--- config.mk ---
export PLATFORM = ihp-sg13g2
export DESIGN_NAME = a5_pc_sequencer_flat
export DESIGN_NICKNAME = d
export VERILOG_FILES = /design/src/rtl/a5_pc_sequencer_if.sv /design/src/rtl/a5_pc_sequencer.sv /design/src/flat_wrapper.sv
export SDC_FILE = /design/constraint.sdc
export NUM_CORES = 1
export LEC_CHECK = 0
export ABC_AREA = 1
export BUFFER_PORTS_ARGS = -buffer_cell sg13g2_buf_4
export CAP_MARGIN = 20
export CORE_UTILIZATION = 54
export CTS_CLUSTER_SIZE = 8
export DETAILED_ROUTE_END_ITERATION = 8
export GPL_TIMING_DRIVEN = 0
export HOLD_SLACK_MARGIN = 0.12
export PLACE_DENSITY = 0.79
export SYNTH_ARGS = -nofsm -noshare
export SYNTH_HDL_FRONTEND = slang
export SYNTH_SLANG_ARGS = --single-unit
--- constraint.sdc ---
create_clock -name clk -period 1.3 [get_ports clk]
set_input_delay 0.195 -clock clk [delete_from_list [all_inputs] [get_ports clk]]
set_output_delay 0.195 -clock clk [all_outputs]
set_load 0.01 [all_outputs]
--- src/rtl/a5_pc_sequencer_if.sv ---
// Command/status bundle between an instruction decoder and the PC sequencer.
// The master side issues commands and the slave side (the sequencer) reports PC and stack state.
interface a5_pc_sequencer_if #(
    parameter int ADDR_W = 12,
    parameter int FLAG_W = 2,
    parameter int SP_W   = 4
);
    logic              adv_i;
    logic [2:0]        cmd_i;
    logic [ADDR_W-1:0] target_i;
    logic              zero_i;
    logic              carry_i;
    logic              irq_i;
    logic              ien_i;
    logic [ADDR_W-1:0] pc_limit_i;

    logic [ADDR_W-1:0] pc_o;
    logic [SP_W-1:0]   sp_o;
    logic              stack_full_o;
    logic              stack_empty_o;
    logic              irq_ack_o;
    logic [FLAG_W-1:0] flags_out_o;
    logic              flags_valid_o;
    logic              in_isr_o;
    logic              halted_o;
    logic              fault_o;

    modport master (
        output adv_i, cmd_i, target_i, zero_i, carry_i, irq_i, ien_i, pc_limit_i,
        input  pc_o, sp_o, stack_full_o, stack_empty_o, irq_ack_o,
        input  flags_out_o, flags_valid_o, in_isr_o, halted_o, fault_o
    );

    modport slave (
        input  adv_i, cmd_i, target_i, zero_i, carry_i, irq_i, ien_i, pc_limit_i,
        output pc_o, sp_o, stack_full_o, stack_empty_o, irq_ack_o,
        output flags_out_o, flags_valid_o, in_isr_o, halted_o, fault_o
    );
endinterface

--- src/rtl/a5_pc_sequencer.sv ---
// Program counter sequencer with a return stack of {flags,PC} entries and interrupt entry.
// HALTED/FAULT are sticky and freeze all state until reset.
module a5_pc_sequencer #(
    parameter int                ADDR_W       = 12,
    parameter int                DEPTH        = 8,
    parameter int                FLAG_W       = 2,
    parameter logic [ADDR_W-1:0] IRQ_VECTOR   = 'h010,
    parameter logic [ADDR_W-1:0] RESET_VECTOR = '0
) (
    input  logic              clk,
    input  logic              rst,
    a5_pc_sequencer_if.slave  bus
);
    localparam int IDX_W   = $clog2(DEPTH);
    localparam int SP_W    = IDX_W + 1;
    localparam int ENTRY_W = ADDR_W + FLAG_W;

    typedef enum logic [2:0] {
        CMD_NEXT = 3'd0,
        CMD_JMP  = 3'd1,
        CMD_JZ   = 3'd2,
        CMD_JC   = 3'd3,
        CMD_CALL = 3'd4,
        CMD_RET  = 3'd5,
        CMD_RETI = 3'd6,
        CMD_NOP  = 3'd7
    } cmd_e;

    logic [ADDR_W-1:0]  pc_q, pc_d;
    logic [SP_W-1:0]    sp_q, sp_d;
    logic               in_isr_q, in_isr_d;
    logic               halted_q, halted_d;
    logic               fault_q, fault_d;
    logic               irq_ack_q, irq_ack_d;
    logic [FLAG_W-1:0]  flags_out_q, flags_out_d;
    logic               flags_valid_q, flags_valid_d;
    logic [ENTRY_W-1:0] stack_q [DEPTH];

    cmd_e               cmd;
    logic [FLAG_W-1:0]  cur_flags;
    logic               full, empty, at_limit, irq_take;
    logic [ADDR_W-1:0]  pc_inc, pc_step;
    logic [ENTRY_W-1:0] top_entry;
    logic               push_en;
    logic [ENTRY_W-1:0] push_data;

    assign cmd       = cmd_e'(bus.cmd_i);
    assign cur_flags = FLAG_W'({bus.carry_i, bus.zero_i});
    assign full      = (sp_q == SP_W'(DEPTH));
    assign empty     = (sp_q == '0);
    assign pc_inc    = pc_q + 1'b1;
    assign at_limit  = (pc_q == bus.pc_limit_i);
    assign pc_step   = at_limit ? pc_q : pc_inc;
    assign top_entry = stack_q[IDX_W'(sp_q - 1'b1)];
    assign irq_take  = bus.irq_i & bus.ien_i & ~in_isr_q & ~full;

    // Interrupt entry outranks the strobed command; the discarded command's PC is the one saved.
    always_comb begin
        pc_d          = pc_q;
        sp_d          = sp_q;
        in_isr_d      = in_isr_q;
        halted_d      = halted_q;
        fault_d       = fault_q;
        irq_ack_d     = 1'b0;
        flags_out_d   = flags_out_q;
        flags_valid_d = 1'b0;
        push_en       = 1'b0;
        push_data     = {cur_flags, pc_q};
        if (!(halted_q || fault_q)) begin
            if (irq_take) begin
                push_en   = 1'b1;
                sp_d      = sp_q + 1'b1;
                pc_d      = IRQ_VECTOR;
                in_isr_d  = 1'b1;
                irq_ack_d = 1'b1;
            end else if (bus.adv_i) begin
                case (cmd)
                    CMD_NEXT: begin
                        pc_d     = pc_step;
                        halted_d = at_limit;
                    end
                    CMD_JMP: pc_d = bus.target_i;
                    CMD_JZ, CMD_JC: begin
                        if ((cmd == CMD_JZ) ? bus.zero_i : bus.carry_i) begin
                            pc_d = bus.target_i;
                        end else begin
                            pc_d     = pc_step;
                            halted_d = at_limit;
                        end
                    end
                    CMD_CALL: begin
                        if (full) begin
                            fault_d = 1'b1;
                        end else begin
                            push_en   = 1'b1;
                            push_data = {cur_flags, pc_inc};
                            sp_d      = sp_q + 1'b1;
                            pc_d      = bus.target_i;
                        end
                    end
                    CMD_RET, CMD_RETI: begin
                        if (empty) begin
                            fault_d = 1'b1;
                        end else begin
                            sp_d = sp_q - 1'b1;
                            pc_d = top_entry[ADDR_W-1:0];
                            if (cmd == CMD_RETI) begin
                                in_isr_d      = 1'b0;
                                flags_out_d   = top_entry[ENTRY_W-1:ADDR_W];
                                flags_valid_d = 1'b1;
                            end
                        end
                    end
                    default: ;
                endcase
            end
        end
    end

    always_ff @(posedge clk or posedge rst) begin
        if (rst) begin
            pc_q          <= RESET_VECTOR;
            sp_q          <= '0;
            in_isr_q      <= 1'b0;
            halted_q      <= 1'b0;
            fault_q       <= 1'b0;
            irq_ack_q     <= 1'b0;
            flags_out_q   <= '0;
            flags_valid_q <= 1'b0;
        end else begin
            pc_q          <= pc_d;
            sp_q          <= sp_d;
            in_isr_q      <= in_isr_d;
            halted_q      <= halted_d;
            fault_q       <= fault_d;
            irq_ack_q     <= irq_ack_d;
            flags_out_q   <= flags_out_d;
            flags_valid_q <= flags_valid_d;
        end
    end

    // Stack RAM has no reset; gating on rst keeps an edge taken during reset from leaving a partial push.
    always_ff @(posedge clk) begin
        if (push_en && !rst) begin
            stack_q[IDX_W'(sp_q)] <= push_data;
        end
    end

    assign bus.pc_o          = pc_q;
    assign bus.sp_o          = sp_q;
    assign bus.stack_full_o  = full;
    assign bus.stack_empty_o = empty;
    assign bus.irq_ack_o     = irq_ack_q;
    assign bus.flags_out_o   = flags_out_q;
    assign bus.flags_valid_o = flags_valid_q;
    assign bus.in_isr_o      = in_isr_q;
    assign bus.halted_o      = halted_q;
    assign bus.fault_o       = fault_q;
endmodule

--- src/flat_wrapper.sv ---
// flat-port wrapper written by rule: the top's interface ports become plain ports
module a5_pc_sequencer_flat 
#(
    parameter int                ADDR_W       = 12,
    parameter int                DEPTH        = 8,
    parameter int                FLAG_W       = 2,
    parameter logic [ADDR_W-1:0] IRQ_VECTOR   = 'h010,
    parameter logic [ADDR_W-1:0] RESET_VECTOR = '0
)
  (clk, rst, bus_adv_i, bus_cmd_i, bus_target_i, bus_zero_i, bus_carry_i, bus_irq_i, bus_ien_i, bus_pc_limit_i, bus_pc_o, bus_sp_o, bus_stack_full_o, bus_stack_empty_o, bus_irq_ack_o, bus_flags_out_o, bus_flags_valid_o, bus_in_isr_o, bus_halted_o, bus_fault_o);
  a5_pc_sequencer_if #(.ADDR_W(ADDR_W), .FLAG_W(FLAG_W), .SP_W((4))) bus_i ();
  input  logic clk;
  input  logic rst;
  input wire logic [$bits(bus_i.adv_i)-1:0] bus_adv_i;
  input wire logic [$bits(bus_i.cmd_i)-1:0] bus_cmd_i;
  input wire logic [$bits(bus_i.target_i)-1:0] bus_target_i;
  input wire logic [$bits(bus_i.zero_i)-1:0] bus_zero_i;
  input wire logic [$bits(bus_i.carry_i)-1:0] bus_carry_i;
  input wire logic [$bits(bus_i.irq_i)-1:0] bus_irq_i;
  input wire logic [$bits(bus_i.ien_i)-1:0] bus_ien_i;
  input wire logic [$bits(bus_i.pc_limit_i)-1:0] bus_pc_limit_i;
  output wire logic [$bits(bus_i.pc_o)-1:0] bus_pc_o;
  output wire logic [$bits(bus_i.sp_o)-1:0] bus_sp_o;
  output wire logic [$bits(bus_i.stack_full_o)-1:0] bus_stack_full_o;
  output wire logic [$bits(bus_i.stack_empty_o)-1:0] bus_stack_empty_o;
  output wire logic [$bits(bus_i.irq_ack_o)-1:0] bus_irq_ack_o;
  output wire logic [$bits(bus_i.flags_out_o)-1:0] bus_flags_out_o;
  output wire logic [$bits(bus_i.flags_valid_o)-1:0] bus_flags_valid_o;
  output wire logic [$bits(bus_i.in_isr_o)-1:0] bus_in_isr_o;
  output wire logic [$bits(bus_i.halted_o)-1:0] bus_halted_o;
  output wire logic [$bits(bus_i.fault_o)-1:0] bus_fault_o;
  assign bus_i.adv_i = bus_adv_i;
  assign bus_i.cmd_i = bus_cmd_i;
  assign bus_i.target_i = bus_target_i;
  assign bus_i.zero_i = bus_zero_i;
  assign bus_i.carry_i = bus_carry_i;
  assign bus_i.irq_i = bus_irq_i;
  assign bus_i.ien_i = bus_ien_i;
  assign bus_i.pc_limit_i = bus_pc_limit_i;
  assign bus_pc_o = bus_i.pc_o;
  assign bus_sp_o = bus_i.sp_o;
  assign bus_stack_full_o = bus_i.stack_full_o;
  assign bus_stack_empty_o = bus_i.stack_empty_o;
  assign bus_irq_ack_o = bus_i.irq_ack_o;
  assign bus_flags_out_o = bus_i.flags_out_o;
  assign bus_flags_valid_o = bus_i.flags_valid_o;
  assign bus_in_isr_o = bus_i.in_isr_o;
  assign bus_halted_o = bus_i.halted_o;
  assign bus_fault_o = bus_i.fault_o;
  a5_pc_sequencer #(.ADDR_W(ADDR_W), .DEPTH(DEPTH), .FLAG_W(FLAG_W), .IRQ_VECTOR(IRQ_VECTOR), .RESET_VECTOR(RESET_VECTOR)) u_core (.clk(clk), .rst(rst), .bus(bus_i));
endmodule
==> flow_metrics.tcl, run 1 <==
set metrics [dict create \
    vdd_drop_max_v 0.02205 \
    design.core.area_mm2 0.02215 \
    grtUsageTotal_pct 17.37 \
    hold_path.class "primary input to flop" \
    slew_violations 0 \
    seqPwrFrac_pct 37.7 \
    antenna_found_initial 0 \
    vias_per_cell 7.626 \
    grt_overflow_total 0 \
    p_switching_mw 8.201 \
    clock_path_buffers 3 \
    die_x_um 185.7 \
    totalPowerFinal_mw 24.16 \
    wl_metal4_mm 13.37 \
    holdWs_ps 191.4 \
    holdPathStages 5 \
    fin_nets 1270 \
    multiInputGateArea_mm2 0.005655 \
    htree_num_levels 5 \
    initial_core_util_pct 55.40 \
    reg2reg_depth 14 \
    utilization_pct 95.03 \
    r2r_slack_ps -510 \
    power.leakage_nw 392.5 \
    diodes 0 \
    numCtsBuffers 49 \
    drv_fanout 1 \
    rsz0062_at_grt "true" \
    finalCritPeriodShare_pct 139.1 \
    io_buffers 58 \
    drc 0 \
    internal_power_mw 15.96 \
    grt_pass1_wl_mm 64.50 \
    fp.dieH_um 185.7 \
    path_clk_slew_ps 30 \
    synth_seq_cells 135 \
    drt_iter0_drc 1559 \
    vias 9472 \
    cts-root-buf "buf_8" \
    cts.sinks 135 \
    nWellTaps 0 \
    grt_start_max_net_pins 17 \
    synth_cells 771 \
    synth_warnings 1 \
    place_area_mm2 0.01478 \
    crit_path_start_kind "flop" \
    syn_to_final_growth_pct 71.52 \
    setup_viol 136 \
    endpoint_kind "flop" \
    combPwrFrac_pct 39.1 \
    failed_checks "fanout limit, setup timing" \
    swShare_pct 33.94 \
    crit_fanout 7 \
    postSynthAreaPerCell_um2 15.92 \
    p_clk_share_pct 23.1 \
    ys_seq_area_share_pct 53.91 \
    clock_latency_ps 390 \
    drt-total-wl_mm 58.27 \
    fin_ws_ps -508.6 \
    worstPathRequired_ps 1540 \
    finClkSkew_ps 18.80 \
    final_cell_area_mm2 0.02105 \
    avgRoutedWirePerCell_um 46.92 \
    arrival_ps 2050 \
    dieArea_mm2 0.03450 \
    period_minus_slack_ps 1809 \
    tritoncts "built" \
    tightest_slew_ps 337.4 \
    grt_pass1_vias 7801 \
    syn_area_mm2 0.01227 \
    relSlewSlack_pct 86.55 \
    clock.fmax_ghz 0.5529 \
    ant_nets 0 \
    synthDistinctLibCells 33 \
    rows 39 \
    maxCapViolCount 0 \
    critical_path_class "flop to flop" \
    n_fill_cell 282 \
    dp_hpwl_mm 22.89 \
    status "finished with violations" \
    wl_metal2_mm 22.99 \
    hold_violations 0 \
    io_pins 59 \
    dr.pass1.iters 5 \
    routabilityCongestion 0.4678 \
    drive_gt1_share_pct 38.89 \
    p_per_area_mw_per_mm2 1148 \
    seqCellArea_mm2 0.006641 \
    pre_cts_ws_ps -1128 \
    wl_metal3_mm 21.28 \
]
-- timing repair --
action | 4_1_cts | 5_1_grt
setup endpoints to repair | 135 | 135
setup buffers | 107 | 122
endpoints found under the hold margin | 6 | 4
pin swaps | 54 | 87
hold buffers | 6 | 3
gates resized for setup | 288 | 176
-- path summary, 6_finish.rpt --
kind                                       start                         to
min reg2reg                u_core.stack_q[5][13]      u_core.stack_q[5][13]
max                           u_core.bus.sp_o[1]       u_core.stack_q[4][8]
min in group asynchronous                    rst  u_core.bus.flags_out_o[1]
max in group asynchronous                    rst         u_core.bus.pc_o[1]
max reg2reg                   u_core.bus.sp_o[1]       u_core.stack_q[4][8]
min                              bus_target_i[6]         u_core.bus.pc_o[6]
-- state kept, by name, summed over array words and instances, names as in the netlist --
signal	flops
u_core.bus.flags_valid_o	1
u_core.bus.halted_o	1
u_core.bus.sp_o	4
u_core.bus.irq_ack_o	1
u_core.stack_q	112
u_core.bus.flags_out_o	2
u_core.bus.fault_o	1
u_core.bus.in_isr_o	1
u_core.bus.pc_o	12
-- power by group through the flow --
stage / sequential (mW) / clock (mW) / combinational, mW
2_1_floorplan: 8.54 / 0 / 2.80
3_3_place_gp: 8.66 / 0 / 4.38
3_5_place_dp: 8.69 / 0 / 4.62
4_1_cts: 8.73 / 5.24 / 6.30
5_1_grt: 9.15 / 5.68 / 9.66
6_report: 9.12 / 5.59 / 9.45
-- cell usage in the layout, fill, tap and decap left out, drive strengths merged --
master,instances
nand3,46
dlygate4sd3,9
xnor2,24
buf,391
o21ai,56
inv,52
nor2,101
nor3,4
nand2,133
nor4,1
a22oi,59
nand4,7
nand3b,3
a21oi,75
dfrbpq,135
a21o,3
nor2b,3
nand2b,6
and3,1
and2,11
tiehi,112
mux2,8
xor2,2
-- per-stage QoR --
step / setup TNS, ps / cells
final: -51590 / 1242
after global routing: -57700 / 1242
after CTS: -17470 / 1137
after detailed placement: -107330 / 986
after global placement: -39220 / 940
after floorplan: -5014 / 882
-- synth_stat cells --
cell	count	area (um2)
nand2_1	128	929.0
buf_8	2	47.17
xnor2_1	24	348.4
dfrbpq_1	135	6613
inv_2	4	29.03
nand4_1	7	76.20
and2_1	11	99.79
nor2_1	93	675.0
nand2b_2	1	14.52
nor2_2	8	87.09
nand2b_1	5	45.36
a21o_1	3	38.10
nor3_1	3	27.22
nor4_1	1	10.89
buf_1	21	152.4
o21ai_1	56	508.0
inv_4	3	32.66
nand3b_1	3	38.10
nand2_2	5	54.43
nor3_2	1	16.33
and3_1	1	12.70
mux2_1	8	145.2
xor2_1	2	29.03
a22oi_1	59	640.1
buf_2	18	163.3
inv_1	38	206.8
a21oi_1	74	671.3
tiehi	1	7.258
a21oi_2	1	14.52
nor2b_1	2	18.14
nand3_1	46	417.3
buf_4	6	87.09
nor2b_2	1	12.70
-- final cells by class --
type / instances / share of cell area, %
buffer: 37 / 4.802
clock inverter: 7 / 0.1810
timing repair buffer: 313 / 23.88
inverter: 45 / 1.672
sequential: 135 / 31.55
multi-input combinational: 543 / 26.87
clock buffer: 50 / 7.181
tie: 112 / 3.862
-- kinds of logic after synthesis --
family                    after synthesis  share of synthesized area (%)
DFF                                   135                          53.91
xor gates and xnor gates               26                          3.076
buffers and inverters                  92                          5.856
muxes                                   8                          1.183
and+or+nand+nor                       316                          20.66
other                                   1                        0.05916
AOI/OAI and AO/OA                     193                          15.26
-- routing by layer --
| metal | track usage, % | up-vias | part of all wire, % |
|---|---|---|---|
| Metal3 | 23.24 | 1357 | 37 |
| Metal5 | 0 | - | 1.1 |
| Metal4 | 6.172 | 99 | 23 |
| Metal1 | - | 3555 | - |
| Metal2 | 42.89 | 4461 | 39 |
-- worst max-delay path, cell delays in order (launching register included) --
cell,delay [ps]
dfrbpq_2,200
nor2_2,110
nand2_2,80
nor2_2,130
inv_4,50
nand2_2,70
buf_8,90
inv_8,20
nor2_2,140
buf_2,140
nand2_2,80
xnor2_1,200
inv_4,110
buf_2,120
a21oi_1,110
No activity file was read; power rests on OpenSTA's default activity.
==> run 2: changes to the inputs <==
- clock period: 1.3 -> 1.5 ns (I/O delays scaled with it)
==> flow_metrics.tcl, run 2 (synthesis gave the netlist of run 1 again) <==
set metrics [dict create \
    grt_pass1_wl_mm 51.70 \
    dieArea_mm2 0.03450 \
    grtUsageTotal_pct 13.65 \
    ant_nets 0 \
    drive_gt1_share_pct 31.55 \
    final_cells 1141 \
    endpoint_kind "flop" \
    drc 0 \
    slew_violations 0 \
    vias 7748 \
    fin_nets 1170 \
    finClkSkew_ps 10.35 \
    largest_reg_flops 112 \
    timing.rr.end "u_core.bus.pc_o[2]" \
    dr.pass1.iters 5 \
    routabilityCongestion 0.4698 \
    rsz0062_at_grt "true" \
    clock_path_buffers 3 \
    finalCritPeriodShare_pct 110.1 \
    cts-root-buf "buf_8" \
    period_minus_slack_ps 1652 \
    critical_path_class "flop to flop" \
    totalPowerFinal_mw 18.59 \
    maxCapViolCount 0 \
    drv_fanout 1 \
    r2r_start "u_core.bus.sp_o[1]" \
    failed_checks "fanout limit, setup timing" \
    fp.dieH_um 185.7 \
    design.core.area_mm2 0.02215 \
    setup_viol 83 \
    dp_hpwl_mm 22.55 \
    arrival_ps 1900 \
    tritoncts "built" \
    htree_num_levels 5 \
    hold_end "u_core.bus.in_isr_o" \
    pre_cts_ws_ps -753.5 \
    dp_cells 987 \
    cp-startpoint "u_core.bus.sp_o[1]" \
    utilization_pct 84.66 \
    io_pins 59 \
    vdd_drop_max_v 0.01708 \
    crit_path_start_kind "flop" \
    final_cell_mix "dfrbpq_1, nand2_1, tiehi" \
    clock.fmax_ghz 0.6054 \
    antenna_found_initial 0 \
    crit_fanout 7 \
    relSlewSlack_pct 89.41 \
    worstPathRequired_ps 1750 \
    avgRoutedWirePerCell_um 36.17 \
    rows 39 \
    fin_ws_ps -151.8 \
    place_area_mm2 0.01426 \
    grt_pass1_vias 6781 \
    final_cell_area_mm2 0.01875 \
    final_common_cell "dfrbpq_1" \
    reg2reg_depth 13 \
    hold_path.class "primary input to flop" \
    io_buffers 58 \
    path_clk_slew_ps 20 \
    nWellTaps 0 \
    vias_per_cell 6.791 \
    min-delay-start "bus_adv_i" \
    diodes 0 \
    die_x_um 185.7 \
    regMostFlops "u_core.stack_q" \
    holdPathStages 4 \
    numCtsBuffers 49 \
    cts.sinks 135 \
    status "finished with violations" \
    grt_overflow_total 0 \
    grt_start_max_net_pins 17 \
    n_fill_cell 646 \
    drt-total-wl_mm 41.27 \
    hold_violations 0 \
    tightest_slew_ps 265.6 \
    r2r_slack_ps -150 \
    clock_latency_ps 380 \
    p_per_area_mw_per_mm2 991.3 \
    drt_iter0_drc 1007 \
    syn_to_final_growth_pct 52.80 \
    initial_core_util_pct 55.40 \
    power.leakage_nw 434.8 \
]
==> run 2: final cells by class <==
| cell class | count | area [um2] | share of cell area (%) |
|---|---|---|---|
| plain buffers | 37 | 758.4 | 4.045 |
| clock buffers | 49 | 1504 | 8.022 |
| clock inverters | 7 | 38.10 | 0.2032 |
| inverters | 45 | 355.6 | 1.897 |
| multi-input cells | 543 | 5418 | 28.89 |
| flip-flops and latches | 135 | 6626 | 35.34 |
| tie cells | 112 | 812.9 | 4.335 |
| repair buffers | 213 | 3237 | 17.26 |
==> run 2: worst max-delay path by stage <==
stage | endpoint | cells past startpoint
finish | u_core.bus.pc_o[2] | 13
CTS | u_core.stack_q[4][9] | 17
floorplan | u_core.stack_q[0][7] | 13
global route | u_core.bus.pc_o[2] | 13
detailed placement | u_core.stack_q[4][8] | 18
global placement | u_core.stack_q[7][7] | 13
==> run 2: layer usage <==
layer	wire, um	up-vias	part of all wire (%)	global-route usage [%]
Metal1	-	3347	-	-
Metal3	16350	783	40	20.20
Metal2	18380	3600	45	34.09
Metal5	78	-	0.19	0
Metal4	6460	18	16	2.005
==> run 2: worst max-delay path, cell delays in order, from the launching register on <==
cell      delay (ps)
dfrbpq_2         200
nor2_2           120
buf_8            110
xnor2_1           70
buf_2            120
buf_8             90
buf_16            80
inv_16            30
buf_16            70
nand4_1          220
a22oi_1          210
nand2_1          100
nand2_1           50
nand2_1           60
==> run 2: report_power, final <==
part	switching, mW	internal (mW)	total (mW)
clock network	1.46	3.18	4.64
registers	0.774	6.92	7.69
logic	3.47	2.80	6.26
==> run 2: stage by stage <==
stage               TNS (ps)  hold WS [ps]
floorplan                  0         267.8
detailed placement    -69290         282.5
global placement      -21700         277.1
finish                 -3711         173.6
CTS                   -400.5         121.5
global route          -13390         146.7
==> run 2: repair_timing <==
item	CTS	global route
pin swaps	20	53
gates resized for setup	166	167
setup buffers	59	56
hold buffers	2	0
setup endpoints to repair	131	130
endpoints found under the hold margin	2	0
==> run 3: changes to the inputs <==
--- a/config.mk
+++ b/config.mk
@@ -10,2 +10,3 @@
 export CAP_MARGIN = 20
+export CORE_ASPECT_RATIO = 1.1
 export CORE_UTILIZATION = 54
--- a/constraint.sdc
+++ b/constraint.sdc
@@ -3,2 +3,2 @@
 set_output_delay 0.225 -clock clk [all_outputs]
-set_load 0.01 [all_outputs]
+set_load 0.005 [all_outputs]
==> flow_metrics.tcl, run 3 (synthesis gave the netlist of run 1 again) <==
set metrics [dict create \
    antenna_found_initial 0 \
    power.leakage_nw 441.7 \
    reg2reg_depth 13 \
    clock.fmax_ghz 0.5781 \
    failed_checks "fanout limit, setup timing" \
    drc 0 \
    design.core.area_mm2 0.02217 \
    status "finished with violations" \
    wl_metal3_mm 16.56 \
    diodes 0 \
    cp-startpoint "u_core.bus.sp_o[1]" \
    p_clk_share_pct 25.5 \
    r2r_start "u_core.bus.sp_o[1]" \
    rsz0062_at_grt "true" \
    grtUsageTotal_pct 13.44 \
    dr.pass1.iters 5 \
    numCtsBuffers 49 \
    hold_path.class "primary input to flop" \
    final_cell_mix "dfrbpq_1, nand2_1, tiehi" \
    maxCapViolCount 0 \
    routabilityCongestion 0.4695 \
    place_area_mm2 0.01426 \
    initial_core_util_pct 55.35 \
    n_fill_cell 622 \
    p_per_area_mw_per_mm2 974.9 \
    p_switching_mw 5.706 \
    clock_latency_ps 370 \
    nWellTaps 0 \
    dp_cells 987 \
    grt_start_max_net_pins 17 \
    ant_nets 0 \
    seqPwrFrac_pct 42.3 \
    swShare_pct 31.25 \
    wl_metal4_mm 8.379 \
    endpoint_kind "flop" \
    clock_path_buffers 3 \
    fin_ws_ps -229.9 \
    setup_viol 123 \
    combPwrFrac_pct 32.3 \
    finalCritPeriodShare_pct 115.3 \
    hold_violations 0 \
    die_x_um 178.7 \
    final_cell_area_mm2 0.01873 \
    io_pins 59 \
    io_buffers 58 \
    period_minus_slack_ps 1730 \
    final_cells 1151 \
    worstPathRequired_ps 1750 \
    arrival_ps 1980 \
    path_clk_slew_ps 30 \
    grt_pass1_wl_mm 50.72 \
    relSlewSlack_pct 89.16 \
    grt_overflow_total 0 \
    wl_metal2_mm 19.27 \
    internal_power_mw 12.55 \
    crit_fanout 8 \
    regMostFlops "u_core.stack_q" \
    vias 8102 \
    vdd_drop_max_v 0.01634 \
    fin_nets 1180 \
    tritoncts "built" \
    topRoutingLayerUsed "Metal5" \
    avgRoutedWirePerCell_um 38.54 \
    holdWs_ps 144.7 \
    vias_per_cell 7.039 \
    drt-total-wl_mm 44.36 \
    pre_cts_ws_ps -749.2 \
    cts-root-buf "buf_8" \
    min-delay-start "bus_target_i[5]" \
    drive_gt1_share_pct 30.06 \
    grt_pass1_vias 6794 \
    fp.dieH_um 193.1 \
    slew_violations 0 \
    setup_tns_ps -10040 \
    syn_to_final_growth_pct 52.64 \
    htree_num_levels 5 \
    rows 41 \
    drv_fanout 1 \
    crit_path_start_kind "flop" \
    cts.sinks 135 \
    holdPathStages 5 \
    drt_iter0_drc 1065 \
    dieArea_mm2 0.03451 \
    finClkSkew_ps 8.120 \
    dp_hpwl_mm 22.56 \
    largest_reg_flops 112 \
    tightest_slew_ps 271.8 \
    final_common_cell "dfrbpq_1" \
    critical_path_class "flop to flop" \
]
## run 3: cell count changes in the layout (fill, tap and decap cells not counted), moves of 2 or more
cell,delta
buf_4,+4
inv_4,+2
buf_2,-6
buf_1,+18
nand2_1,+3
nor2_2,-2
a21oi_2,-4
buf_8,-7
nand2_2,-3
buf_16,+2
nor2_1,+2
a21oi_1,+4
## run 3: repair_timing
action                                  CTS  global route
hold endpoints to repair                  1             0
endpoints found under the setup margin  131           129
gates resized for setup                 133           188
pin swaps                                22            47
hold buffers                              1             0
setup buffers                            49            73
## run 3: metal layers
layer | GRT usage, % | vias up
Metal1 | - | 3382
Metal2 | 33.59 | 3802
Metal3 | 19.73 | 890
Metal4 | 1.983 | 28
Metal5 | 0.09379 | -
## run 3: cell type report
type                            instances  area [um2]  share of cell area (%)
Clock buffer                           49        1504                   8.031
Tie cell                              112       812.9                   4.340
Timing Repair Buffer                  221        3208                   17.13
Inverter                               45       324.8                   1.734
Buffer                                 39       831.0                   4.437
Sequential cell                       135        6628                   35.39
Multi-Input combinational cell        543        5383                   28.74
Clock inverter                          7       38.10                  0.2034
## run 3: final timing paths
check	slack (ps)	end
min in group asynchronous	310	u_core.bus.flags_out_o[0]
worst min register to register	290	u_core.stack_q[2][13]
worst min-delay path	140	u_core.bus.pc_o[5]
worst max register to register	-230	u_core.bus.pc_o[8]
max in group asynchronous	620	u_core.bus.halted_o
worst max-delay path	-230	u_core.bus.pc_o[8]
## run 3: power groups by stage
stage,Combinational (mW),Clock [mW],Sequential [mW]
final,5.89,4.65,7.72
after floorplan,2.32,0,7.34
after detailed placement,3.92,0,7.51
after global placement,3.68,0,7.47
after global routing,6.20,4.80,7.78
after CTS,4.41,4.52,7.51
## run 3: metrics by stage
stage                     power (mW)  util [%]
after floorplan                9.665         -
after global placement         11.15     62.78
after detailed placement       11.43     64.32
after CTS                      16.44     76.95
after global routing           18.78     84.49
final                          18.26     84.49
## run 3: critical path: stages, from the launching register on
cell      delay (ps)
dfrbpq_2         190
buf_1            110
buf_1            100
nor2_1            80
buf_2            110
buf_8            100
buf_2            120
buf_8            110
a22oi_1          100
nand3_1          170
a22oi_1          200
nand2_1          110
nand2_1           50
o21ai_1           50
